File: config.mk
export PLATFORM = asap7
export DESIGN_NAME = reg_dump_reader
export DESIGN_NICKNAME = d
export VERILOG_FILES = /design/src/rtl/reg_dump_reader_pkg.sv /design/src/rtl/reg_dump_reader_sync_fifo2.sv /design/src/rtl/reg_dump_reader.sv
export SDC_FILE = /design/constraint.sdc
export NUM_CORES = 1
export LEC_CHECK = 0
export ABC_AREA = 0
export BUFFER_PORTS_ARGS = -buffer_cell BUFx4_ASAP7_75t_R
export CORE_ASPECT_RATIO = 0.6
export CORE_UTILIZATION = 57
export CORNER = TC
export DETAILED_ROUTE_END_ITERATION = 7
export PLACE_DENSITY = 0.83
export SETUP_SLACK_MARGIN = 15.0
export SLEW_MARGIN = 30
export SYNTH_ARGS = -nofsm -noshare
export SYNTH_HDL_FRONTEND = slang
export SYNTH_SLANG_ARGS = --single-unit
File: constraint.sdc
# times in ps, capacitances in fF
create_clock -name clk -period 370 [get_ports clk]
set_input_delay 0 -clock clk [delete_from_list [all_inputs] [get_ports clk]]
set_output_delay 0 -clock clk [all_outputs]
set_load 0.5 [all_outputs]
File: src/rtl/reg_dump_reader_pkg.sv
// Shared defaults and helpers for the register dump reader and its output buffer.
package reg_dump_reader_pkg;

    localparam int RDR_WIDTH      = 8;
    localparam int RDR_ADDR_WIDTH = 3;
    localparam int FIFO_DEPTH     = 2;

    // Occupancy the buffer reaches once the outstanding read lands and the current pop completes.
    function automatic logic [2:0] projected_fill(
        input logic [1:0] count,
        input logic       inflight,
        input logic       pop
    );
        return {1'b0, count} + {2'b00, inflight} - {2'b00, pop};
    endfunction

endpackage

File: src/rtl/reg_dump_reader_sync_fifo2.sv
// Two-entry synchronous FIFO with first-word-fall-through output and occupancy count.
module sync_fifo2
    import reg_dump_reader_pkg::*;
#(
    parameter int width = RDR_WIDTH
) (
    input  logic             clk,
    input  logic             rst_n,
    input  logic             push,
    input  logic             pop,
    input  logic [width-1:0] din,
    output logic [width-1:0] dout,
    output logic [1:0]       count
);

    logic                                 wr_ptr_reg;
    logic                                 rd_ptr_reg;
    logic [1:0]                           count_reg;
    logic [FIFO_DEPTH-1:0][width-1:0]     entries;
    logic                                 do_push;
    logic                                 do_pop;

    assign do_pop  = pop && (count_reg != 2'd0);
    // A push into a full buffer is only legal when the head leaves on the same edge.
    assign do_push = push && ((count_reg != 2'(FIFO_DEPTH)) || do_pop);

    for (genvar gi = 0; gi < FIFO_DEPTH; gi++) begin : g_entry
        logic [width-1:0] entry_reg;

        always_ff @(posedge clk or negedge rst_n) begin
            if (!rst_n) begin
                entry_reg <= '0;
            end else if (do_push && (wr_ptr_reg == 1'(gi))) begin
                entry_reg <= din;
            end
        end

        assign entries[gi] = entry_reg;
    end

    always_ff @(posedge clk or negedge rst_n) begin
        if (!rst_n) begin
            wr_ptr_reg <= 1'b0;
            rd_ptr_reg <= 1'b0;
            count_reg  <= 2'd0;
        end else begin
            if (do_push) begin
                wr_ptr_reg <= ~wr_ptr_reg;
            end
            if (do_pop) begin
                rd_ptr_reg <= ~rd_ptr_reg;
            end
            case ({do_push, do_pop})
                2'b10:   count_reg <= count_reg + 2'd1;
                2'b01:   count_reg <= count_reg - 2'd1;
                default: count_reg <= count_reg;
            endcase
        end
    end

    assign dout  = entries[rd_ptr_reg];
    assign count = count_reg;

endmodule

File: src/rtl/reg_dump_reader.sv
// Streams a contiguous (wrapping) range of register-file entries out over a valid/ready port.
module reg_dump_reader
    import reg_dump_reader_pkg::*;
#(
    parameter int width      = RDR_WIDTH,
    parameter int addr_width = RDR_ADDR_WIDTH
) (
    input  logic                  clk,
    input  logic                  rst_n,
    input  logic                  start,
    input  logic [addr_width-1:0] base_addr,
    input  logic [addr_width:0]   len,
    output logic                  busy,
    output logic                  done,
    output logic                  rf_r_en,
    output logic [addr_width-1:0] rf_r_addr,
    input  logic [width-1:0]      rf_r_data,
    output logic                  m_valid,
    input  logic                  m_ready,
    output logic [width-1:0]      m_data,
    output logic                  m_last
);

    localparam logic [1:0] ST_IDLE  = 2'd0;
    localparam logic [1:0] ST_READ  = 2'd1;
    localparam logic [1:0] ST_DRAIN = 2'd2;

    localparam logic [addr_width-1:0] ONE_PTR = {{(addr_width-1){1'b0}}, 1'b1};
    localparam logic [addr_width:0]   ONE_CNT = {{addr_width{1'b0}}, 1'b1};

    typedef enum logic [1:0] {
        IDLE  = ST_IDLE,
        READ  = ST_READ,
        DRAIN = ST_DRAIN
    } state_t;

    state_t                state_reg, state_next;
    logic [addr_width-1:0] ptr_reg, ptr_next;
    logic [addr_width:0]   remaining_reg, remaining_next;
    logic [addr_width:0]   out_left_reg, out_left_next;
    logic                  inflight_reg;
    logic                  done_reg, done_next;
    logic                  rd_en;
    logic                  pop;
    logic [1:0]            fifo_count;

    always_ff @(posedge clk or negedge rst_n) begin
        if (!rst_n) begin
            state_reg     <= IDLE;
            ptr_reg       <= '0;
            remaining_reg <= '0;
            out_left_reg  <= '0;
            inflight_reg  <= 1'b0;
            done_reg      <= 1'b0;
        end else begin
            state_reg     <= state_next;
            ptr_reg       <= ptr_next;
            remaining_reg <= remaining_next;
            out_left_reg  <= out_left_next;
            inflight_reg  <= rd_en;
            done_reg      <= done_next;
        end
    end

    always_comb begin
        state_next     = state_reg;
        ptr_next       = ptr_reg;
        remaining_next = remaining_reg;
        out_left_next  = out_left_reg;
        done_next      = 1'b0;
        rd_en          = 1'b0;

        // out_left counts words not yet accepted, so m_last can be derived from it.
        if (pop) begin
            out_left_next = out_left_reg - ONE_CNT;
        end

        case (state_reg)
            IDLE: begin
                if (start) begin
                    if (len != '0) begin
                        state_next     = READ;
                        ptr_next       = base_addr;
                        remaining_next = len;
                        out_left_next  = len;
                    end else begin
                        done_next = 1'b1;
                    end
                end
            end
            READ: begin
                // Throttle so the landing read always has a free slot in the buffer.
                if ((remaining_reg != '0) &&
                    (projected_fill(fifo_count, inflight_reg, pop) < 3'(FIFO_DEPTH))) begin
                    rd_en          = 1'b1;
                    ptr_next       = ptr_reg + ONE_PTR;
                    remaining_next = remaining_reg - ONE_CNT;
                    if (remaining_reg == ONE_CNT) begin
                        state_next = DRAIN;
                    end
                end
            end
            DRAIN: begin
                if (pop && m_last) begin
                    state_next = IDLE;
                    done_next  = 1'b1;
                end
            end
            default: state_next = IDLE;
        endcase
    end

    sync_fifo2 #(
        .width (width)
    ) u_fifo (
        .clk   (clk),
        .rst_n (rst_n),
        .push  (inflight_reg),
        .pop   (pop),
        .din   (rf_r_data),
        .dout  (m_data),
        .count (fifo_count)
    );

    assign m_valid   = (fifo_count != 2'd0);
    assign pop       = m_valid && m_ready;
    assign m_last    = m_valid && (out_left_reg == ONE_CNT);
    assign busy      = (state_reg != IDLE);
    assign done      = done_reg;
    assign rf_r_en   = rd_en;
    assign rf_r_addr = ptr_reg;

endmodule

# --- Yosys cells after proc, flatten, opt, wreduce, memory -nomap -nowiden ---
# Index checks and enable logic that the tools add are counted.
totals:
  reg_bits: 35
  input_bits: 19
  output_inout_bits: 16
  wordCells: 79
classes:
  add_sub_neg: 7
  magnitude_cmp: 2
  eq_ne: 12
  mux: 27
  bitwise_logic: 2
  n_reduce_logical: 18
ops:
  columns: ["op", "count"]
  rows:
  - ["two-way mux 4 bit", 7]
  - ["two-way mux 8 bit", 2]
  - ["!= test 2 bit (second input constant)", 6]
  - ["two-way mux 2 bit", 5]
  - ["two-way mux 3 bit", 3]
  - ["equality test 4 x 1 -> 1 bit (second input constant)", 2]
  - ["logical AND 1 bit", 8]
  - ["case mux 4 bit (2 select lines)", 1]
  - ["nonzero test 2 bit", 4]
  - ["nonzero test 4 bit", 2]
  - ["subtractor 4 x 1 -> 4 bit (second input constant)", 2]
  - ["case mux 2 bit (3 select lines)", 1]
  - ["case mux 3 bit (2 select lines)", 1]
  - ["two-way mux 1 bit", 5]
  - ["AND reduction 5 bit", 1]
  - ["equality test 2 x 1 -> 1 bit (second input constant)", 2]
  - ["equality test 2 bit (second input constant)", 2]
  - ["case mux 2 bit (2 select lines)", 1]
  - ["AND reduction 4 bit", 1]
  - ["adder 2 x 1 -> 3 bit", 1]
  - ["adder 3 x 1 -> 3 bit (second input constant)", 1]
  - ["less-than comparator 3 x 2 -> 1 bit (second input constant)", 1]
  - ["subtractor 3 x 1 -> 3 bit", 1]
  - ["adder 2 x 1 -> 2 bit (second input constant)", 1]
  - ["6 further kinds", 7]

# --- Longest topological paths before layout ---
# Gate-level depths: netlist (run 1).
depth:
  depth_word: 7
  ltp_mapped: 8
  mapped_depth_nobuf: 5

# --- By module ---
# From an unflattened synthesis (run 1), not the netlist that was laid out.
hier_totals:
  cells_unflattened: 209
  hier_area_um2: 29.247
by_module_without_submodules:
  columns: ["mod", "n_inst", "cells_each", "area_each_um2"]
  rows:
  - ["sync_fifo2", 1, 105, 15.207]
  - ["reg_dump_reader", 1, 104, 14.041]

# --- Least setup slack after synthesis (run 1) ---
# Ideal clock, no wire load.
synth_path:
  kind: "reg2reg"
  start: "reg u_fifo.count_reg[0] (netlist: u_fifo.count[0])"
  end: "reg ptr_reg[1] (netlist: rf_r_addr[1])"
  arrival_time_ps: 253.8
  t_required_ps: 361.5
  path_slack_ps: 107.7
  stages_incl_launch_ff: 6
  synth_period_minus_slack_ps: 262.3
  cell_sequence: "DFFASRHQNx1 OR3x1 OA221x2 OA211x2 AO21x1 AO222x2"
synth_via:
  elab_chain_cells: 7
  elab_cells_between_ends: 8
  classes_between: "2 x add/sub; 1 x order compare; 1 x eq/ne; 4 x reduce/logical"
synth_rtl:
  columns: ["element", "line", "source"]
  rows:
  - ["from (decl)", "reg_dump_reader_sync_fifo2.sv:18", "logic [1:0] count_reg;"]
  - ["from (signal assigned)", "reg_dump_reader_sync_fifo2.sv:54", "2'b10: count_reg <= count_reg + 2'd1;"]
  - ["from (signal assigned)", "reg_dump_reader_sync_fifo2.sv:55", "2'b01: count_reg <= count_reg - 2'd1;"]
  - ["from (signal assigned)", "reg_dump_reader_sync_fifo2.sv:56", "default: count_reg <= count_reg;"]
  - ["parallel branches: the longest is 2 deep, another holds adder 2 x 1 -> 3 bit", null, null]
  - ["subtractor 3 x 1 -> 3 bit *", "reg_dump_reader_pkg.sv:14", "return {1'b0, count} + {2'b00, inflight} - {2'b00, pop};"]
  - ["less-than comparator 3 x 2 -> 1 bit *", "reg_dump_reader.sv:94", "(projected_fill(fifo_count, inflight_reg, pop) < 3'(FIFO_DEPTH))) begin"]
  - ["logical AND 1 bit *", "reg_dump_reader.sv:93", "if ((remaining_reg != '0) &&"]
  - ["!= test 2 bit (no source line) *", null, null]
  - ["AND reduction 4 bit (no source line) *", null, null]
  - ["to (signal assigned)", "reg_dump_reader.sv:57", "ptr_reg <= ptr_next;"]
  - ["to (decl)", "reg_dump_reader.sv:38", "logic [addr_width-1:0] ptr_reg, ptr_next;"]
# Every way passes the cells marked *.
# A chain may end at the register's enable or synchronous reset.

# --- Worst setup path after layout (run 1) ---
layout_path:
  start: "reg u_fifo.count_reg[0] (netlist: u_fifo.count[0])"
  end: "reg remaining_reg[0]"
layout_via:
  elab_chain_cells: 7
  elab_cells_between_ends: 8
  classes_between: "2 x add/sub; 1 x order compare; 1 x eq/ne; 4 x reduce/logical"
layout_rtl:
  columns: ["element", "line", "source"]
  rows:
  - ["parallel branches: the longest is 2 deep, another holds adder 2 x 1 -> 3 bit", null, null]
  - ["subtractor 3 x 1 -> 3 bit *", "reg_dump_reader_pkg.sv:14", null]
  - ["less-than comparator 3 x 2 -> 1 bit *", "reg_dump_reader.sv:94", null]
  - ["logical AND 1 bit *", "reg_dump_reader.sv:93", null]
  - ["!= test 2 bit (no source line) *", null, null]
  - ["AND reduction 4 bit (no source line) *", null, null]
  - ["to (signal assigned)", "reg_dump_reader.sv:58", "remaining_reg <= remaining_next;"]
  - ["to (decl)", "reg_dump_reader.sv:39", "logic [addr_width:0] remaining_reg, remaining_next;"]
# Marks and branches as above.

==> metrics, run 1 <==
total wire length=around 540 um; first-pass GRT wire length=878 um; Reg2Reg Depth=5; Clk Tree Root Cell=BUFx2; clk buf depth=2; register area=roughly 13 sq um; vias per cell=about 6.5; largest net degree at the start of global routing=36; Iter 0 DRT Violations=between 60 and 70; CP required=just over 400 ps; WS Path Type=reg -> reg; Seq/Total Area, Yosys=approximately 47%; Syn Inst Count=~200; fill count=approximately 230; Num CTS Buffers=5; H-tree depth=2; vias in the first global route=~1,900; Fin Setup TNS=0 ps; max_slew headroom=49.5%; maximum VDD drop=slightly above 7000 uV; Hold WS=1.58 ps; post-synthesis cell type count=25; Mean Syn Cell Area=approximately 0.14 sq um; Global Route Usage Sum=about 8.3%; die height=7.43 um; Hold Violations, Final=0; Std-Cell Rows=19; CTS tree=built; crit start category=register; outcome=completed; # setup viols final=0; clock latency at the later pin of the worst-skew pair=approximately 55 ps; FMAX=between 3 and 4 GHz; Final Cycle Share=77.7%; I/O Pins=35; crit path time final=between 200 and 300 ps; Multi-input gate area=12.9 sq um; Sink Count=35; Worst-Margin Slew=roughly 160 ps; Seq cells post-synth=35; RSZ-0062 raised after global routing=no; drt drc=0; Hold WC Path Type=in -> async; Final Max Tran Viols=0; Reg clk slew, reported paths=between 30 and 40 ps; Syn Std Cell Area=between 20 and 30 sq um; max-cap violations=0; Layout area overhead=31.0%; post-synth top area cell=DFFASRHQNx1; pwr dens=approximately 19,000 mW/mm^2; leakage=about 0.025 uW; Area contributors post-synth=DFFASRHQNx1 (47%), NAND2x1 (10%), OA21x2 (10%), AO21x1 (3.4%), INVx1 (3.4%); crit-path max FO=9; yosys warns=1; max reg flops=16; layout cell share with drive strength beyond 1=~44%; CP endpoint kind=register; routability congestion estimate=0.533; # nets final=about 320; post-detail-place hpwl=around 380 um; die width=roughly 11 um; max incr delay on CP=85 ps; antenna diode count=0; Critical Path, Cell by Cell=OR3x1, OA221x2, AND2x4, NOR2x1, AO221x1; initial core utilization=60.6%; drt wl/cell=around 1.6 um; Yosys top cell area share=roughly 47%; Fin Clk Skew=about 6.0 ps; Routed Antenna Nets=0; Worst Path Arrival=around 320 ps; grt ovf=0; die area=just over 80 sq um; CP max-delay cell=DFFASRHQNx1; port bufs=34; routed via count=approximately 2,200; drt first pass iters=4; core footprint=46.3 sq um
worst max-delay path: cells and delay by family (launching register included):
| kind | cells | cell delay (ps) |
|---|---|---|
| compound gates | 2 | 80 |
| flops | 1 | 85 |
| simple gates | 3 | 102 |
power by group:
group / switching [uW] / leakage, uW / internal [uW] / total (uW)
registers: 66.7 / 0.00629 / 195 / 262
clock network: 38.8 / 0.000921 / 33.0 / 71.8
logic: 144 / 0.0180 / 222 / 365
total: 249 / 0.0252 / 450 / 699
cells in the final DEF, fill, tap and decap left out, drive strengths merged, types with 2 or more instances in the layout:
cell type,instances
OR3,2
NOR2,10
AO32,2
BUF,77
DFFASRHQN,35
OR4,2
AND2,7
XNOR2,6
AND3,8
INV,23
AO21,11
TIEHI,35
AO22,2
OA21,28
AO221,3
NAND2,33
AO222,3
OR2,3
OA211,4
final cells by class:
cell class,count,share of cell area (%)
sequential,35,36.2
multi-input combinational,127,35.2
timing repair buffer,70,16.6
tie,35,4.17
tap,38,3.02
inverter,22,2.62
clock buffer,7,1.95
clock inverter,1,0.238
per-stage QoR:
stage | util (%) | std cells | area (sq um) | setup slack, ps | total power, uW
after global placement | 71.9 | 291 | 33.3 | 99.7 | 617
after global routing | 79.3 | 335 | 36.7 | 77.9 | 723
after detailed placement | 71.9 | 291 | 33.3 | 92.4 | 622
after CTS | 79.0 | 333 | 36.6 | 88.2 | 698
after floorplan | - | 229 | 29.5 | 108 | 542
final | 79.3 | 335 | 36.7 | 82.3 | 699
cells by family after synthesis:
group | after synthesis | synth area share [%]
AOI/OAI and AO/OA | 54 | 21.3
xor gates and xnor gates | 6 | 3.43
buffers and inverters | 32 | 6.35
DFF | 35 | 47.3
other | 1 | 0.156
and+or+nand+nor | 67 | 21.4
cell usage after synthesis (all sizes together):
library cell  instances
AND2                  7
AND3                  8
AND4                  1
AND5                  1
AO21                 11
AO22                  2
AO221                 3
AO222                 3
AO32                  2
BUF                  10
DFFASRHQN            35
INV                  22
NAND2                33
NOR2                 10
OA21                 28
OA211                 4
OA221                 1
OR2                   3
OR3                   2
OR4                   2
TIEHI                 1
XNOR2                 6
worst paths after layout:
| path | from | slack (ps) | to |
|---|---|---|---|
| min in group clk | base_addr[0] | 5 | rf_r_addr[0]$_DFFE_PN0P_ |
| hold reg to reg | u_fifo.g_entry[1].entry_reg[1]$_DFFE_PN0P_ | 69 | u_fifo.g_entry[1].entry_reg[1]$_DFFE_PN0P_ |
| hold / removal | rst_n | 2 | remaining_reg[3]$_DFFE_PN0P_ |
| setup / recovery | u_fifo.count[0]$_DFFE_PN0P_ | 82 | remaining_reg[0]$_DFFE_PN0P_ |
| max in group asynchronous | rst_n | 327 | u_fifo.g_entry[1].entry_reg[3]$_DFFE_PN0P_ |
| setup reg to reg | u_fifo.count[0]$_DFFE_PN0P_ | 82 | remaining_reg[0]$_DFFE_PN0P_ |
repair_timing:
| action | CTS | global route |
|---|---|---|
| setup buffers | 0 | 0 |
| gates resized for setup | 0 | 0 |
| endpoints found under the setup margin | 0 | 0 |
| hold buffers | 34 | 2 |
| endpoints found under the hold margin | 64 | 2 |
metal layers:
metal	wire [um]	GRT usage, %
M2	198	20.6
M3	235	13.6
M4	79	4.08
M5	25	2.85
M6	0	0
M7	0	0
No activity file was read; power rests on OpenSTA's default activity.
==> inputs of run 2 (changes only) <==
==> constraint.sdc (replaced) <==
# times in ps, capacitances in fF
create_clock -name clk -period 280 [get_ports clk]
set_input_delay 0 -clock clk [delete_from_list [all_inputs] [get_ports clk]]
set_output_delay 0 -clock clk [all_outputs]
set_load 0.5 [all_outputs]
==> metrics, run 2 (synthesized netlist as in run 1, its figures left out) <==
max incr delay on CP=83 ps (-2 ps); Std-Cell Rows=19 (unchanged); first-pass GRT wire length=957 um (+9.0%); routed via count=2,294 (+5.5%); Hold WS=1.01 ps (-0.574 ps); max_slew headroom=50.1% (+0.67 points); Final Cycle Share=93.2% (+15 points); highest metal used=M5; Multi-input gate area=13.4 sq um (+3.5%); pwr dens=25,700 mW/mm^2 (+35%); RSZ-0062 raised after global routing=yes; clock latency at the later pin of the worst-skew pair=51 ps (-3 ps); Global Route Usage Sum=8.93% (+0.67 points); die width=11.1 um (unchanged); Fin Clk Skew=4.11 ps (-1.88 ps); leading cell type in the layout, fill and taps excluded=BUFx2; Iter 0 DRT Violations=54 (-17%); Clk Tree Root Cell=BUFx2; FMAX=3.83 GHz (+10%); Fin Setup TNS=0 ps (unchanged); die height=7.43 um (unchanged); grt ovf=0 (unchanged); port bufs=34 (unchanged); r2r setup slk=19 ps (-63 ps); WS Path Type=reg -> reg; drt wl/cell=1.74 um (+8.5%); largest net degree at the start of global routing=36 (unchanged); Hold Violations, Final=0 (unchanged); outcome=completed; Sink Count=35 (unchanged); Hold WC Path Type=in -> reg; Worst-Margin Slew=160 ps (-2.15 ps); HP Start=m_ready; vias in the first global route=2,048 (+5.1%); routability congestion estimate=0.544 (+2.1%); drt first pass iters=4 (unchanged); Routed Antenna Nets=0 (unchanged); buffers plus inverters on the worst setup path=1 (+1); core footprint=46.3 sq um (unchanged); Reg-to-Reg Start=u_fifo.count[1]$_DFFE_PN0P_; crit-path leading delay family=flip-flops; H-tree depth=2 (unchanged); initial core utilization=60.6% (unchanged); WL M4=102 um (+29%); Final Max Tran Viols=0 (unchanged); max-cap violations=0 (unchanged); register area=13.3 sq um (unchanged); clk buf depth=2 (unchanged); maximum VDD drop=9590 uV (+35%); crit path time final=261 ps (-26.6 ps); drt drc=0 (unchanged); most frequent cells in the layout=BUFx2 (38), DFFASRHQNx1 (35), TIEHIx1 (35), BUFx4 (34), NAND2x1 (33); total wire length=601 um (+12%); Layout area overhead=35.6%; vias per cell=6.65 (+2.4%); Reg clk slew, reported paths=31 ps (-4 ps); # nets final=326 (+3.5%); Routed M3 length=266 um (+13%); DP Worst Slack=19.7 ps (-72.6 ps); Num CTS Buffers=5 (unchanged); M2 WL=200 um (+1.0%); post-detail-place hpwl=399 um (+4.2%); CP required=315 ps (-92 ps); setup ws final=18.9 ps (-63.4 ps); crit start category=register; die area=82.1 sq um (unchanged); # setup viols final=0 (unchanged); worst setup path startpoint=u_fifo.count[1]$_DFFE_PN0P_; CTS tree=built; layout cell share with drive strength beyond 1=46.3% (+2.5 points); I/O Pins=35 (unchanged); max reg flops=16 (unchanged); leakage=0.0271 uW (+7.6%); CP max-delay cell=DFFASRHQNx1; Critical Path, Cell by Cell=BUFx3, OA221x2, AND2x4, NOR2x1, AO221x1; CP endpoint kind=register; Worst Path Arrival=296 ps (-29 ps); antenna diode count=0 (unchanged); fill count=222 (-2.2%); crit-path max FO=7 (-2)
[run 2: power by group]
part	total [uW]	switching (uW)	internal (uW)
Sequential	330	72.1	258
Clock	93.0	48.0	45.1
Combinational	554	227	328
[run 2: layer usage]
layer | track usage (%) | vias to the layer above
M3 | 16.1 | 217
M5 | 3.35 | 0
M2 | 21.4 | 1195
M4 | 3.40 | 39
M1 | - | 843
M6 | 0 | 0
M7 | 0 | -
[run 2: timing repair]
item	in CTS	in global routing
pin swaps	0	2
resized for setup	0	3
hold buffers	33	0
endpoints found under the hold margin	64	0
endpoints found under the setup margin	1	12
cloned	0	1
setup buffers	3	4
[run 2: worst reg2reg max path, stage by stage (launching register included)]
cell         delay (ps)
DFFASRHQNx1          83
BUFx3                33
OA221x2              40
AND2x4               25
NOR2x1               27
AO221x1              37
[run 2: metrics by stage]
step | util, % | instance area [sq um] | std cells | power (uW)
2_1_floorplan | - | 29.5 | 229 | 716
3_3_place_gp | 73.1 | 33.8 | 297 | 834
3_5_place_dp | 73.1 | 33.8 | 297 | 841
4_1_cts | 80.4 | 37.2 | 340 | 950
5_1_grt | 82.2 | 38.0 | 345 | 1010
6_report | 82.2 | 38.0 | 345 | 977
[run 2: layout make-up]
type,instances,area share [%]
multi-input combinational,128,35.2
sequential,35,34.9
clock buffer,7,1.96
timing repair buffer,80,18.5
inverter,22,2.53
tap,38,2.92
tie,35,4.03
[run 2: worst paths after layout]
| check | depth (start not counted) | to |
|---|---|---|
| worst max register to register | 5 | remaining_reg[0]$_DFFE_PN0P_ |
| worst max-delay path | 5 | remaining_reg[0]$_DFFE_PN0P_ |
| min in group asynchronous | 3 | remaining_reg[0]$_DFFE_PN0P_ |
| worst min-delay path | 4 | state_reg[1]$_DFFE_PN0P_ |
| max in group asynchronous | 3 | done$_DFF_PN0_ |
| worst min register to register | 2 | u_fifo.g_entry[1].entry_reg[0]$_DFFE_PN0P_ |
